`src/rtl/cpu_arith_pkg.sv`:
```
// Shared widths, state encoding and constants for the CPU arithmetic section.
package cpu_arith_pkg;

  localparam int DIVD_W = 6;
  localparam int DIVS_W = 4;
  localparam int PART_W = DIVS_W + 1;
  localparam int CNT_W  = 3;

  localparam logic [CNT_W-1:0]  CNT_LAST = CNT_W'(DIVD_W - 1);
  localparam logic [DIVD_W-1:0] QSAT     = 6'h3F;

  typedef enum logic [1:0] {
    S_IDLE = 2'd0,
    S_RUN  = 2'd1,
    S_FIN  = 2'd2
  } div_state_t;

endpackage

```
`src/rtl/fulladder.sv`:
```
// Single-bit full adder cell shared by the arithmetic section.
module fulladder (
  input  logic i_a,
  input  logic i_b,
  input  logic i_ci,
  output logic o_s,
  output logic o_co
);

  assign o_s  = i_a ^ i_b ^ i_ci;
  assign o_co = (i_a & i_b) | (i_ci & (i_a ^ i_b));

endmodule

```
`src/rtl/trialsub5.sv`:
```
// 5-bit ripple subtractor A - B built as A + ~B + 1 from full-adder cells.
module trialsub5
  import cpu_arith_pkg::*;
(
  input  logic [PART_W-1:0] i_a,
  input  logic [PART_W-1:0] i_b,
  output logic [PART_W-1:0] o_diff,
  output logic              o_nborrow
);

  logic [PART_W:0] w_carry;

  assign w_carry[0] = 1'b1;

  for (genvar g = 0; g < PART_W; g++) begin : g_bit
    fulladder u_fa (
      .i_a  (i_a[g]),
      .i_b  (~i_b[g]),
      .i_ci (w_carry[g]),
      .o_s  (o_diff[g]),
      .o_co (w_carry[g+1])
    );
  end

  // Carry out of the top cell set means A >= B.
  assign o_nborrow = w_carry[PART_W];

endmodule

```
`src/rtl/seq_divider_6by4.sv`:
```
// Multi-cycle restoring divider: 6-bit / 4-bit unsigned, one quotient bit per clock.
// state  | meaning
// S_IDLE | waiting for start; operands captured on acceptance
// S_RUN  | one restoring step per cycle, six steps in total
// S_FIN  | results registered, done pulses in the following cycle
module seq_divider_6by4
  import cpu_arith_pkg::*;
(
  input  logic              i_clk,
  input  logic              i_rst_n,
  input  logic              i_start,
  input  logic [DIVD_W-1:0] i_dividend,
  input  logic [DIVS_W-1:0] i_divisor,
  output logic              o_busy,
  output logic              o_done,
  output logic [DIVD_W-1:0] o_quotient,
  output logic [DIVS_W-1:0] o_remainder,
  output logic              o_div_by_zero
);

  div_state_t        r_state;
  div_state_t        w_state_nxt;

  logic [DIVD_W-1:0] r_shreg;
  logic [DIVS_W-1:0] r_divisor;
  logic [PART_W-1:0] r_partial;
  logic [CNT_W-1:0]  r_count;

  logic [DIVD_W-1:0] r_quotient;
  logic [DIVS_W-1:0] r_remainder;
  logic              r_div_by_zero;
  logic              r_done;

  logic [PART_W-1:0] w_shifted;
  logic [PART_W-1:0] w_diff;
  logic              w_nborrow;
  logic              w_unused_partial_msb;

  assign w_shifted = {r_partial[DIVS_W-1:0], r_shreg[DIVD_W-1]};

  trialsub5 u_trialsub5 (
    .i_a       (w_shifted),
    .i_b       ({1'b0, r_divisor}),
    .o_diff    (w_diff),
    .o_nborrow (w_nborrow)
  );

  // The final partial is always below the divisor, so its top bit never reaches the output.
  assign w_unused_partial_msb = r_partial[PART_W-1];

  always_ff @(posedge i_clk or negedge i_rst_n) begin
    if (!i_rst_n) begin
      r_state <= S_IDLE;
    end else begin
      r_state <= w_state_nxt;
    end
  end

  always_comb begin
    w_state_nxt = r_state;
    case (r_state)
      S_IDLE: begin
        if (i_start) begin
          w_state_nxt = (i_divisor == '0) ? S_FIN : S_RUN;
        end
      end
      S_RUN: begin
        if (r_count == '0) begin
          w_state_nxt = S_FIN;
        end
      end
      S_FIN:   w_state_nxt = S_IDLE;
      default: w_state_nxt = S_IDLE;
    endcase
  end

  always_ff @(posedge i_clk or negedge i_rst_n) begin
    if (!i_rst_n) begin
      r_shreg   <= '0;
      r_divisor <= '0;
      r_partial <= '0;
      r_count   <= '0;
    end else begin
      case (r_state)
        S_IDLE: begin
          if (i_start) begin
            r_shreg   <= i_dividend;
            r_divisor <= i_divisor;
            r_partial <= '0;
            r_count   <= CNT_LAST;
          end
        end
        S_RUN: begin
          r_partial <= w_nborrow ? w_diff : w_shifted;
          r_shreg   <= {r_shreg[DIVD_W-2:0], w_nborrow};
          if (r_count != '0) begin
            r_count <= r_count - 1'b1;
          end
        end
        default: begin
        end
      endcase
    end
  end

  // Results move only on the edge leaving S_FIN, i.e. the edge that raises done.
  always_ff @(posedge i_clk or negedge i_rst_n) begin
    if (!i_rst_n) begin
      r_done        <= 1'b0;
      r_quotient    <= '0;
      r_remainder   <= '0;
      r_div_by_zero <= 1'b0;
    end else begin
      r_done <= (r_state == S_FIN);
      if (r_state == S_FIN) begin
        if (r_divisor == '0) begin
          r_quotient    <= QSAT;
          r_remainder   <= r_shreg[DIVS_W-1:0];
          r_div_by_zero <= 1'b1;
        end else begin
          r_quotient    <= r_shreg;
          r_remainder   <= r_partial[DIVS_W-1:0];
          r_div_by_zero <= 1'b0;
        end
      end
    end
  end

  assign o_busy        = (r_state == S_RUN);
  assign o_done        = r_done;
  assign o_quotient    = r_quotient;
  assign o_remainder   = r_remainder;
  assign o_div_by_zero = r_div_by_zero;

endmodule

```
`config.mk`:
```
export PLATFORM = ihp-sg13g2
export DESIGN_NAME = seq_divider_6by4
export DESIGN_NICKNAME = d
export VERILOG_FILES = /design/src/rtl/cpu_arith_pkg.sv /design/src/rtl/fulladder.sv /design/src/rtl/trialsub5.sv /design/src/rtl/seq_divider_6by4.sv
export SDC_FILE = /design/constraint.sdc
export NUM_CORES = 1
export LEC_CHECK = 0
export BUFFER_PORTS_ARGS = -buffer_cell sg13g2_buf_2
export CORE_MARGIN = 22
export CORE_UTILIZATION = 40
export DETAILED_ROUTE_END_ITERATION = 12
export GPL_ROUTABILITY_DRIVEN = 0
export GPL_TIMING_DRIVEN = 0
export PLACE_DENSITY = 0.58
export SETUP_SLACK_MARGIN = 0.05
export SLEW_MARGIN = 30
export SYNTH_ARGS = -nofsm -noshare
export SYNTH_HDL_FRONTEND = slang
export SYNTH_SLANG_ARGS = --single-unit
export TNS_END_PERCENT = 100
```
`constraint.sdc`:
```
create_clock -name i_clk -period 1.5 [get_ports i_clk]
set_input_delay 0.3 -clock i_clk [delete_from_list [all_inputs] [get_ports i_clk]]
set_output_delay 0.3 -clock i_clk [all_outputs]
set_load 0.01 [all_outputs]
```
# [Yosys cells after proc, flatten, opt, wreduce, memory -nomap -nowiden]
# Index checks and enable logic that the tools add are counted.
# W data, S select, Z words.
[word_totals] input_bits=13 wordCells=66 ff_bits=31 out_inout_bits=13
[op_classes] n_reduce_logical=10 bitwise=26 add_sub_neg=1 n_mux=15 eq_ne=5
[op_table] cell="$mux W4" count=3
[op_table] cell="$mux W6" count=2
[op_table] cell="$pmux W6 S2" count=1
[op_table] cell="$and A1 B1 Y1" count=8
[op_table] cell="$logic_not A4 Y1" count=2
[op_table] cell="$pmux W4 S2" count=1
[op_table] cell="$xor A1 B1 Y1" count=7
[op_table] cell="$mux W2" count=3
[op_table] cell="$mux W3" count=2
[op_table] cell="$not A1 Y1" count=6
[op_table] cell="$pmux W3 S2" count=1
[op_table] cell="$reduce_and A2 Y1" count=3
[op_table] cell="$or A1 B1 Y1" count=5
[op_table] cell="$ne A2 B1 Y1 const B" count=2
[op_table] cell="$pmux W2 S2" count=1
[op_table] cell="$logic_not A3 Y1" count=1
[op_table] cell="$reduce_and A3 Y1" count=1
[op_table] cell="$reduce_bool A3 Y1" count=1
[op_table] cell="$sub A3 B1 Y3 const B" count=1
[op_table] cell="$eq A2 B1 Y1 const B" count=1
[op_table] cell="$eq A2 B2 Y1 const B" count=1
[op_table] cell="$logic_not A2 Y1" count=1
[op_table] cell="$ne A2 B2 Y1 const B" count=1
[op_table] cell="$reduce_bool A2 Y1" count=1
[op_table] cell="$mux W1" count=1

# [Logic depth before layout (Yosys ltp)]
# Gate-level depths: netlist (run 1).
[depth] depth_word=13 depth_mapped=7

# [Hierarchy]
# A second synthesis (run 1) with hierarchy kept.
[hier_totals] cells_unflattened=152 hier_area_um2=2884.9
[by_module_without_submodules] mod="seq_divider_6by4" area_per_inst_um2=2578.2 seq_area_each_um2=1518.7 n_inst=1 cells_each=121
[by_module_without_submodules] mod="fulladder" area_per_inst_um2=52.6 seq_area_each_um2=0.0 n_inst=5 cells_each=5
[by_module_without_submodules] mod="trialsub5" area_per_inst_um2=43.5 seq_area_each_um2=0.0 n_inst=1 cells_each=6

# [Worst setup path before layout (run 1)]
# OpenSTA, ideal clock, no wires.
[synth_timing] path_kind="register to register" startpoint="register r_divisor[1]" endpoint="register r_partial[2]" stages_incl_launch_ff=6 n_path_buf=0 period_less_slack_ps=1087 arrival_ps=970 setup_ps=116 required_time_ps=1384 setup_slack_ps=413 cell_sequence="dfrbpq_1 -> nor2b_1 -> a221oi_1 -> nand4_1 -> a221oi_1 -> or4_1"
[synth_between] elab_chain_cells=12
[synth_rtl] element="from (decl)" line="seq_divider_6by4.sv:25" text="logic [DIVS_W-1:0] r_divisor;"
[synth_rtl] element="from (signal assigned)" line="seq_divider_6by4.sv:88" text="r_divisor <= i_divisor;"
[synth_rtl] element="$not A1 Y1 *" line="trialsub5.sv:18" text=".i_b (~i_b[g]),"
[synth_rtl] element="$xor A1 B1 Y1" line="fulladder.sv:11" text="assign o_co = (i_a & i_b) | (i_ci & (i_a ^ i_b));"
[synth_rtl] element="$and A1 B1 Y1" line="fulladder.sv:11"
[synth_rtl] element="$or A1 B1 Y1 *" line="fulladder.sv:11"
[synth_rtl] element="$and A1 B1 Y1" line="fulladder.sv:11"
[synth_rtl] element="$or A1 B1 Y1" line="fulladder.sv:11"
[synth_rtl] element="$and A1 B1 Y1" line="fulladder.sv:11"
[synth_rtl] element="$or A1 B1 Y1" line="fulladder.sv:11"
[synth_rtl] element="$and A1 B1 Y1" line="fulladder.sv:11"
[synth_rtl] element="$or A1 B1 Y1" line="fulladder.sv:11"
[synth_rtl] element="$mux W4 *" line="seq_divider_6by4.sv:94" text="r_partial <= w_nborrow ? w_diff : w_shifted;"
[synth_rtl] element="$pmux W4 S2 *" line="seq_divider_6by4.sv:84" text="case (r_state)"
[synth_rtl] element="to (signal assigned)" line="seq_divider_6by4.sv:94"
[synth_rtl] element="to (decl)" line="seq_divider_6by4.sv:26" text="logic [PART_W-1:0] r_partial;"
# Mark *: on every way between the ends. The rest lies on a longest branch, timed or not.
# A chain may end at the register's enable or synchronous reset.

# [Worst setup path after layout (run 1)]
[layout_timing] startpoint="register r_partial[0]" endpoint="register r_partial[3]"
[layout_between] elab_chain_cells=11
[layout_rtl] element="$xor A1 B1 Y1" line="fulladder.sv:11"
[layout_rtl] element="$and A1 B1 Y1" line="fulladder.sv:11"
[layout_rtl] element="$or A1 B1 Y1 *" line="fulladder.sv:11"
[layout_rtl] element="$and A1 B1 Y1 *" line="fulladder.sv:11"
[layout_rtl] element="$or A1 B1 Y1 *" line="fulladder.sv:11"
[layout_rtl] element="$and A1 B1 Y1" line="fulladder.sv:11"
[layout_rtl] element="$or A1 B1 Y1" line="fulladder.sv:11"
[layout_rtl] element="$and A1 B1 Y1" line="fulladder.sv:11"
[layout_rtl] element="$or A1 B1 Y1" line="fulladder.sv:11"
[layout_rtl] element="$mux W4 *" line="seq_divider_6by4.sv:94"
[layout_rtl] element="$pmux W4 S2 *" line="seq_divider_6by4.sv:84"
# Marked as above.

==> results of run 1 <==
-- sequential cells by signal (all words and copies together) (netlist names) --
name and cells:
o_div_by_zero 1, o_remainder 4, r_partial 4, r_shreg 6
r_state 2, r_divisor 4, r_count 3, o_quotient 6
o_done 1
-- layout make-up --
cell class	instances	area [µm²]	area share
Clock inverter	1	5.443	0.001514
Sequential cell	31	1520	0.4230
Inverter	14	78.02	0.02171
Buffer	10	99.79	0.02776
Multi-Input combinational cell	141	1386	0.3857
Timing Repair Buffer	42	373.8	0.1040
Clock buffer	9	130.6	0.03635
-- cells in the final DEF (no fill, tap or decap), types with 2 or more instances in the layout --
cell type / n
dfrbpq_1: 30
nand3_1: 6
nor3_1: 10
a21oi_1: 22
nor2b_1: 6
nor4_1: 4
a22oi_1: 3
nor2_1: 14
inv_1: 14
o21ai_1: 18
buf_8: 2
nand4_1: 2
nand2b_1: 4
buf_4: 11
or2_1: 3
buf_2: 27
buf_1: 21
mux2_1: 7
nand2_1: 18
a221oi_1: 7
and2_1: 9
-- worst max-delay path, stage by stage (launching register included) --
cell and delay [ns]:
dfrbpq_1 0.20, buf_8 0.08, buf_1 0.15, nor2_1 0.07
a221oi_1 0.19, buf_1 0.13, nand3_1 0.15, a221oi_1 0.19
a22oi_1 0.08
-- power breakdown --
part | internal [µW] | switching (µW) | total [µW]
clock network | 221 | 194 | 415
registers | 1650 | 202 | 1850
logic | 685 | 774 | 1460
total | 2550 | 1170 | 3720
-- layer usage --
| metal | vias to the layer above | global-route usage | share of wire |
|---|---|---|---|
| Metal5 | - | 0 | 0.0036 |
| Metal4 | 2 | 0 | 0.018 |
| Metal3 | 23 | 0.08343 | 0.45 |
| Metal2 | 661 | 0.1216 | 0.53 |
| Metal1 | 822 | - | - |
-- worst paths after layout --
path                                  end           start  slack, ns
max                          r_partial[3]    r_partial[0]       0.12
min                          r_divisor[1]    i_divisor[1]       0.25
max reg2reg                  r_partial[3]    r_partial[0]       0.12
min reg2reg                o_remainder[2]  o_remainder[2]       0.28
max in group asynchronous   o_div_by_zero         i_rst_n       0.51
min in group asynchronous  o_remainder[1]         i_rst_n       0.39
-- cells in the mapped netlist, types with 2 or more instances --
cell	n	share of area
a21oi_1	22	0.065
a221oi_1	7	0.033
a22oi_1	3	0.011
and2_1	9	0.027
buf_1	7	0.016
dfrbpq_1	31	0.49
inv_1	13	0.023
mux2_1	7	0.041
nand2_1	18	0.042
nand2b_1	4	0.012
nand3_1	6	0.018
nand4_1	2	0.0071
nor2_1	14	0.033
nor2b_1	6	0.018
nor3_1	10	0.029
nor4_1	4	0.014
o21ai_1	18	0.053
or2_1	3	0.0088
-- per-stage QoR --
stage               cell area [µm²]  cells  setup slack (ns)  total power [µW]
floorplan                      3081    196            0.4134              2800
global placement               3308    221            0.1689              3207
detailed placement             3409    235           0.07328              3259
CTS                            3556    245           0.06146              3700
global route                   3594    248           0.01835              3977
finish                         3594    248            0.1236              3724
-- repair_timing --
| item | CTS | global route |
|---|---|---|
| gates resized for setup | 4 | 3 |
| pin swaps | 0 | 2 |
| endpoints found under the setup margin | 1 | 3 |
| setup buffers | 0 | 3 |
-- logic make-up after synthesis --
logic type | after synthesis | synth area share
and+or+nand+nor | 83 | 0.2426
AOI/OAI and AO/OA | 50 | 0.1613
buffers and inverters | 24 | 0.05713
DFF | 31 | 0.4930
muxes | 7 | 0.04123
xor gates and xnor gates | 1 | 0.004712
==> flow_metrics.env, run 1 <==
export IMPL_finalHoldViolCount=0
export IMPL_fin_crit_sh=0.9176
export IMPL_vias=1508
export IMPL_holdWs_ns=0.2500
export IMPL_hold_path_class="primary input to flip-flop"
export IMPL_holdPathStages=3
export IMPL_rows=23
export IMPL_required_ns=1.60
export IMPL_pin_count=26
export IMPL_fin_nets=262
export IMPL_grt_pass1_vias=1537
export IMPL_finClkSkew_ns=0.004984
export IMPL_cts_root_buf="buf_4"
export IMPL_drive_gt1_frac=0.1815
export IMPL_grt_util_all_layers=0.05015
export IMPL_grt_start_max_net_pins=9
export IMPL_die_y_um=131.8
export IMPL_drt_wl_total_mm=6.064
export IMPL_wl_metal3_mm=2.727
export IMPL_status="finished clean"
export IMPL_wl_metal4_um=107
export IMPL_firstDrtPassIters=5
export IMPL_worst_pin_slew_ns=0.2675
export IMPL_tns_ns=0
export IMPL_crit_fanout=8
export IMPL_antenna_left=0
export IMPL_io_buffers=25
export IMPL_initial_core_util=0.4056
export IMPL_drc=0
export IMPL_yosysWarnings=1
export IMPL_synth_seq_cells=31
export IMPL_ys_flop_type="dfrbpq_1"
export IMPL_die_area_mm2=0.01736
export IMPL_htreeDepth=3
export IMPL_clock_path_buffers=2
export IMPL_cts_tree="done"
export IMPL_die_w_um=131.8
export IMPL_fmax_ghz=0.7265
export IMPL_synthesis_area_mm2=0.003081
export IMPL_critPathLaunchType="flip-flop"
export IMPL_grt_pass1_wl_mm=9.475
export IMPL_synth_distinct_cells=30
export IMPL_design_core_area_mm2=0.007595
export IMPL_setup_viol=0
export IMPL_grt_overflow=0
export IMPL_antennaDiodeCount=0
export IMPL_syn_num_nets=209
export IMPL_dp_hpwl_mm=4.680
export IMPL_cts_hold_buf=0
export IMPL_avgSynthCellArea_um2=15.72
export IMPL_drt_metal2_wl_mm=3.208
export IMPL_ff2ff_path_depth=8
export IMPL_end_kind="flip-flop"
export IMPL_ir_drop_mv=9.875
export IMPL_routedWlPerCell_um=24.45
export IMPL_rsz0062_at_grt="false"
export IMPL_area_delta_synth_final_pct=16.67
export IMPL_leakage_uw=0.2641
export IMPL_slew_headroom=0.8933
export IMPL_tap_cells=0
export IMPL_drtIter0Drc=89
export IMPL_antenna_found_initial=0
export IMPL_layout_min_cycle_time_ns=1.376
export IMPL_post_route_util=0.4732
export IMPL_synth_seq_area_share=0.4930
export IMPL_drv_fanout=0
export IMPL_slew_violations=0
export IMPL_worstSetupPathType="flip-flop to flip-flop"
export IMPL_cts_reportedPaths_clkPinSlew_ns=0.04
export IMPL_clock_sinks=31
export IMPL_fillerInstances=472
export IMPL_powerDensity_mw_per_mm2=1036
export IMPL_cts_buffers=9
export IMPL_synthCells=196
export IMPL_insertion_delay_ns=0.22
export IMPL_drv_cap=0
export IMPL_viasPerCell=6.081
export IMPL_cp_arrival_ns=1.47
Power figures use the tool's default switching activity.
==> inputs of run 2 (changes only) <==
==> constraint.sdc (replaced) <==
create_clock -name i_clk -period 1.4 [get_ports i_clk]
set_input_delay 0.28 -clock i_clk [delete_from_list [all_inputs] [get_ports i_clk]]
set_output_delay 0.28 -clock i_clk [all_outputs]
set_load 0.01 [all_outputs]
==> run 2 against run 1 <==
Sequential cell count is the same; maximum frequency grew 5.4%; global-route usage is essentially flat; routed wire length grew 0.38%; worst hold slack lost 0.022 ns; combinational power grew 11%; largest power group unchanged; highest routed layer is now Metal4.
==> flow_metrics.env, run 2 (synthesized netlist as in run 1, its figures left out) <==
export IMPL_status="finished clean"
export IMPL_finalNonFillerCells=249
export IMPL_fillerInstances=467
export IMPL_placed_area_mm2=0.003409
export IMPL_routed_top_layer="Metal4"
export IMPL_cp_arrival_ns=1.40
export IMPL_end_kind="flip-flop"
export IMPL_antenna_left=0
export IMPL_drv_cap=0
export IMPL_final_common_cell="dfrbpq_1"
export IMPL_drv_fanout=0
export IMPL_clock_sinks=31
export IMPL_finalHoldViolCount=0
export IMPL_setup_viol=0
export IMPL_crit_fanout=8
export IMPL_critPathLaunchType="flip-flop"
export IMPL_clock_path_buffers=2
export IMPL_mostFrequentLayoutCells="dfrbpq_1 (29), buf_2 (28), a21oi_1 (22), buf_1 (19)"
export IMPL_rsz0062_at_grt="false"
export IMPL_tap_cells=0
export IMPL_crit_chain="buf_8 -> buf_4 -> nor2_1 -> a221oi_1 -> nand4_1 -> buf_2 -> buf_1 -> nand3_1 -> nand3_1"
export IMPL_powerDensity_mw_per_mm2=1117
export IMPL_cts_tree="done"
export IMPL_grt_overflow=0
export IMPL_cts_buffers=9
export IMPL_worst_pin_slew_ns=0.2785
export IMPL_area_delta_synth_final_pct=17.84
export IMPL_rows=23
export IMPL_wl_metal3_mm=2.720
export IMPL_drt_wl_total_mm=6.087
export IMPL_fin_crit_sh=0.9327
export IMPL_slowest_stage="nand4_1"
export IMPL_firstDrtPassIters=4
export IMPL_grt_util_all_layers=0.05044
export IMPL_htreeDepth=3
export IMPL_grt_start_max_net_pins=9
export IMPL_design_core_area_mm2=0.007595
export IMPL_required_ns=1.50
export IMPL_cts_hold_buf=0
export IMPL_fin_nets=263
export IMPL_initial_core_util=0.4056
export IMPL_finClkSkew_ns=0.006229
export IMPL_die_area_mm2=0.01736
export IMPL_fmax_ghz=0.7659
export IMPL_viasPerCell=6.088
export IMPL_drc=0
export IMPL_grt_pass1_vias=1534
export IMPL_antenna_found_initial=0
export IMPL_crit_top_cell="nand3_1"
export IMPL_cts_reportedPaths_clkPinSlew_ns=0.04
export IMPL_wl_metal4_um=87
export IMPL_drt_metal2_wl_mm=3.279
export IMPL_drive_gt1_frac=0.2008
export IMPL_max_stage_delay_ns=0.22
export IMPL_fin_area_mm2=0.003631
export IMPL_dp_hpwl_mm=4.680
export IMPL_die_y_um=131.8
export IMPL_antennaDiodeCount=0
export IMPL_hold_path_class="primary input to flip-flop"
export IMPL_holdWs_ns=0.2284
export IMPL_slew_headroom=0.8889
export IMPL_grt_pass1_wl_mm=9.540
export IMPL_leakage_uw=0.2633
export IMPL_ir_drop_mv=9.376
export IMPL_pin_count=26
export IMPL_worstSetupPathType="flip-flop to flip-flop"
export IMPL_vias=1516
export IMPL_dp_cells=235
export IMPL_cts_root_buf="buf_4"
export IMPL_insertion_delay_ns=0.22
export IMPL_io_buffers=25
export IMPL_drtIter0Drc=108
export IMPL_routedWlPerCell_um=24.45
export IMPL_slew_violations=0
export IMPL_layout_min_cycle_time_ns=1.306
export IMPL_die_w_um=131.8
[run 2: cell count changes in the layout (fill, tap and decap cells not counted)]
cell,before,now
buf_1,21,19
buf_2,27,28
buf_4,11,12
buf_8,2,3
dfrbpq_1,30,29
dfrbpq_2,1,2
inv_1,14,13
inv_2,1,2
[run 2: layer usage]
metal / vias to the layer above / track usage
Metal5: - / 0
Metal4: 0 / 0
Metal3: 19 / 0.08343
Metal2: 674 / 0.1230
Metal1: 823 / -
[run 2: final timing paths]
check | startpoint | end | slack [ns] | depth (start not counted)
min reg2reg | o_remainder[2] | o_remainder[2] | 0.28 | 2
max | r_partial[0] | r_partial[0] | 0.09 | 9
min | i_divisor[1] | r_divisor[1] | 0.23 | 3
max in group asynchronous | i_rst_n | o_div_by_zero | 0.43 | 4
min in group asynchronous | i_rst_n | o_remainder[1] | 0.37 | 2
max reg2reg | r_partial[0] | r_partial[0] | 0.09 | 9
[run 2: cell type report]
cell class,instances,area [µm²],area share
sequential,31,1522,0.4193
multi-input combinational,141,1386,0.3818
timing repair buffer,43,391.9,0.1079
clock buffer,9,130.6,0.03598
buffer,10,114.3,0.03148
inverter,14,79.83,0.02199
clock inverter,1,5.443,0.001499
[run 2: worst max-delay path: cells and delay by family (launching register included)]
kind | cells | cell delay [ns]
simple gates | 4 | 0.39
flops | 1 | 0.20
buf+inv | 4 | 0.38
compound gates | 1 | 0.20
[run 2: per-stage QoR]
stage	util	setup slack [ns]	setup TNS [ns]	total power, µW
global placement	0.4355	0.06886	0	3436
floorplan	-	0.3134	0	3000
global route	0.4780	0.01497	0	4319
CTS	0.4723	0.06521	0	4010
detailed placement	0.4489	-0.02672	-0.02672	3492
finish	0.4780	0.09427	0	4055
[run 2: power breakdown]
group | internal [µW] | switching, µW
Clock | 237 | 211
Sequential | 1770 | 220
Combinational | 781 | 839
[run 2: what timing repair did]
action	in CTS	in global routing
pin swaps	1	3
setup endpoints to repair	4	6
setup buffers	2	2
gates resized for setup	7	7
==> inputs of run 3 (changes only) <==
--- a/config.mk
+++ b/config.mk
@@ -8,6 +8,7 @@
 export BUFFER_PORTS_ARGS = -buffer_cell sg13g2_buf_2
 export CORE_MARGIN = 22
 export CORE_UTILIZATION = 40
+export CTS_CLUSTER_DIAMETER = 120
 export DETAILED_ROUTE_END_ITERATION = 12
 export GPL_ROUTABILITY_DRIVEN = 0
 export GPL_TIMING_DRIVEN = 0
==> constraint.sdc (replaced) <==
create_clock -name i_clk -period 1.4 [get_ports i_clk]
set_input_delay 0.28 -clock i_clk [delete_from_list [all_inputs] [get_ports i_clk]]
set_output_delay 0.28 -clock i_clk [all_outputs]
set_load 0.005 [all_outputs]
==> run 3 against run 2 <==
Cell area stayed put; routed wire length is 0.20% higher; clock power hardly changed; sequential share of layout area is 0.050 points higher; global-route usage hardly changed; register-to-register slack hardly changed; largest cell class unchanged; sequential power hardly changed; via count is 0.13% higher; worst hold slack worse by 0.00051 ns; clock skew hardly changed; sequential cell count stayed put; critical path depth is 2 lower.
==> flow_metrics.env, run 3 (synthesized netlist as in run 1, its figures left out) <==
export IMPL_status="finished clean"
export IMPL_drc=0
export IMPL_worstHoldEndpoint="r_divisor[1]"
export IMPL_r2r_start="r_partial[0]"
export IMPL_rsz0062_at_grt="false"
export IMPL_clock_sinks=31
export IMPL_initial_core_util=0.4056
export IMPL_crit_family="compound AO/OA/AOI/OAI gates"
export IMPL_worst_pin_slew_ns=0.2788
export IMPL_multi_input_area_mm2=0.001386
export IMPL_die_area_mm2=0.01736
export IMPL_wl_metal3_mm=2.736
export IMPL_hold_path_class="primary input to flip-flop"
export IMPL_mostFrequentLayoutCells="dfrbpq_1 (28), buf_2 (27), a21oi_1 (22), buf_1 (20)"
export IMPL_finalNonFillerCells=249
export IMPL_drt_metal2_wl_mm=3.269
export IMPL_p_seq_frac=0.494
export IMPL_max_stage_delay_ns=0.22
export IMPL_leakage_uw=0.2629
export IMPL_pin_count=26
export IMPL_cts_buffers=9
export IMPL_tap_cells=0
export IMPL_routed_top_layer="Metal4"
export IMPL_ir_drop_mv=9.334
export IMPL_fin_nets=263
export IMPL_design_core_area_mm2=0.007595
export IMPL_vias=1518
export IMPL_die_y_um=131.8
export IMPL_seq_area_mm2=0.001524
export IMPL_grt_start_max_net_pins=9
export IMPL_drv_fanout=0
export IMPL_wl_metal4_um=92
export IMPL_area_delta_synth_final_pct=17.84
export IMPL_fillerInstances=468
export IMPL_fin_crit_sh=0.9283
export IMPL_grt_pass1_wl_mm=9.518
export IMPL_htreeDepth=3
export IMPL_cts_hold_buf=0
export IMPL_end_kind="flip-flop"
export IMPL_path_buf_inv=2
export IMPL_layout_min_cycle_time_ns=1.300
export IMPL_ff2ff_path_depth=7
export IMPL_viasPerCell=6.096
export IMPL_io_buffers=25
export IMPL_fmax_ghz=0.7694
export IMPL_total_power_uw=4021
export IMPL_dp_hpwl_mm=4.680
export IMPL_slew_headroom=0.8888
export IMPL_clkPwrFrac=0.112
export IMPL_crit_fanout=8
export IMPL_setup_ws_ns=0.1003
export IMPL_rows=23
export IMPL_cts_reportedPaths_clkPinSlew_ns=0.04
export IMPL_p_int_uw=2782
export IMPL_path_depth=7
export IMPL_setup_viol=0
export IMPL_min_from="i_divisor[1]"
export IMPL_critPathLaunchType="flip-flop"
export IMPL_slowest_stage="a221oi_1"
export IMPL_power_switching_uw=1239
export IMPL_drive_gt1_frac=0.2008
export IMPL_required_ns=1.51
export IMPL_die_w_um=131.8
export IMPL_pre_cts_ws_ns=-0.02672
export IMPL_cts_tree="done"
export IMPL_combPwrFrac=0.394
export IMPL_finClkSkew_ns=0.006492
export IMPL_clock_path_buffers=2
export IMPL_rr_endpoint="r_partial[2]"
export IMPL_holdPathStages=3
export IMPL_crit_chain="buf_8 -> buf_4 -> nor2_1 -> a221oi_1 -> nand4_1 -> a221oi_1 -> or4_1"
export IMPL_slew_violations=0
export IMPL_drv_cap=0
export IMPL_antennaDiodeCount=0
export IMPL_grt_pass1_vias=1541
export IMPL_firstDrtPassIters=4
export IMPL_crit_top_cell="a221oi_1"
export IMPL_antenna_left=0
export IMPL_insertion_delay_ns=0.22
export IMPL_cp_arrival_ns=1.41
export IMPL_swShare=0.3081
export IMPL_worstSetupPathType="flip-flop to flip-flop"
export IMPL_finalHoldViolCount=0
export IMPL_dp_cells=235
export IMPL_grt_overflow=0
export IMPL_routedWlPerCell_um=24.49
export IMPL_cts_root_buf="buf_4"
export IMPL_powerDensity_mw_per_mm2=1108
export IMPL_final_common_cell="dfrbpq_1"
export IMPL_antenna_found_initial=0
export IMPL_r2r_slack_ns=0.10
export IMPL_drt_wl_total_mm=6.099
export IMPL_grt_util_all_layers=0.05032
export IMPL_drtIter0Drc=107
==> run 3: cell count changes in the layout (fill, tap and decap cells not counted) <==
| cell | change |
|---|---|
| buf_2 | -1 |
| dfrbpq_1 | -1 |
| dfrbpq_2 | +1 |
| buf_1 | +1 |
==> run 3: layout make-up <==
class	instances	share of cell area
Clock buffer	9	0.03598
Buffer	10	0.03148
Multi-Input combinational cell	141	0.3818
Sequential cell	31	0.4198
Clock inverter	1	0.001499
Inverter	14	0.02199
Timing Repair Buffer	43	0.1074
==> run 3: per-layer routing <==
metal   global-route usage  vias up
Metal2              0.1224      675
Metal4                   0        0
Metal5                   0        -
Metal1                   -      823
Metal3             0.08343       20
==> run 3: worst register-to-register path, stage by stage (launching register included) <==
cell      delay (ns)
dfrbpq_2        0.20
buf_8           0.07
buf_4           0.10
nor2_1          0.04
a221oi_1        0.20
nand4_1         0.21
a221oi_1        0.22
or4_1           0.14
==> run 3: how the worst max path moves through the flow <==
| stage | start | endpoint |
|---|---|---|
| finish | r_partial[0] | r_partial[2] |
| global route | r_partial[0] | r_partial[3] |
| global placement | r_partial[1] | r_partial[2] |
| CTS | r_state[1] | o_busy |
| floorplan | r_divisor[1] | r_partial[2] |
| detailed placement | r_partial[0] | r_partial[2] |
==> run 3: timing repair <==
| action | CTS | global route |
|---|---|---|
| setup buffers | 2 | 2 |
| pin swaps | 1 | 4 |
| setup endpoints to repair | 4 | 6 |
| resized for setup | 4 | 10 |
==> run 3: metrics by stage <==
step,setup TNS (ns),utilization,hold WS (ns),cell area (µm²)
after CTS,0,0.4701,0.2212,3571
after global routing,0,0.4780,0.2139,3631
after detailed placement,-0.02672,0.4489,0.2769,3409
final,0,0.4780,0.2279,3631
after global placement,0,0.4355,0.2716,3308
after floorplan,0,-,0.2631,3081
==> run 3: power by group through the flow <==
| stage | sequential [µW] | clock [µW] | combinational, µW |
|---|---|---|---|
| after floorplan | 1950 | 0 | 1020 |
| after global placement | 2010 | 0 | 1400 |
| after detailed placement | 2000 | 0 | 1460 |
| after CTS | 2000 | 458 | 1500 |
| after global routing | 2030 | 490 | 1770 |
| final | 1990 | 449 | 1580 |
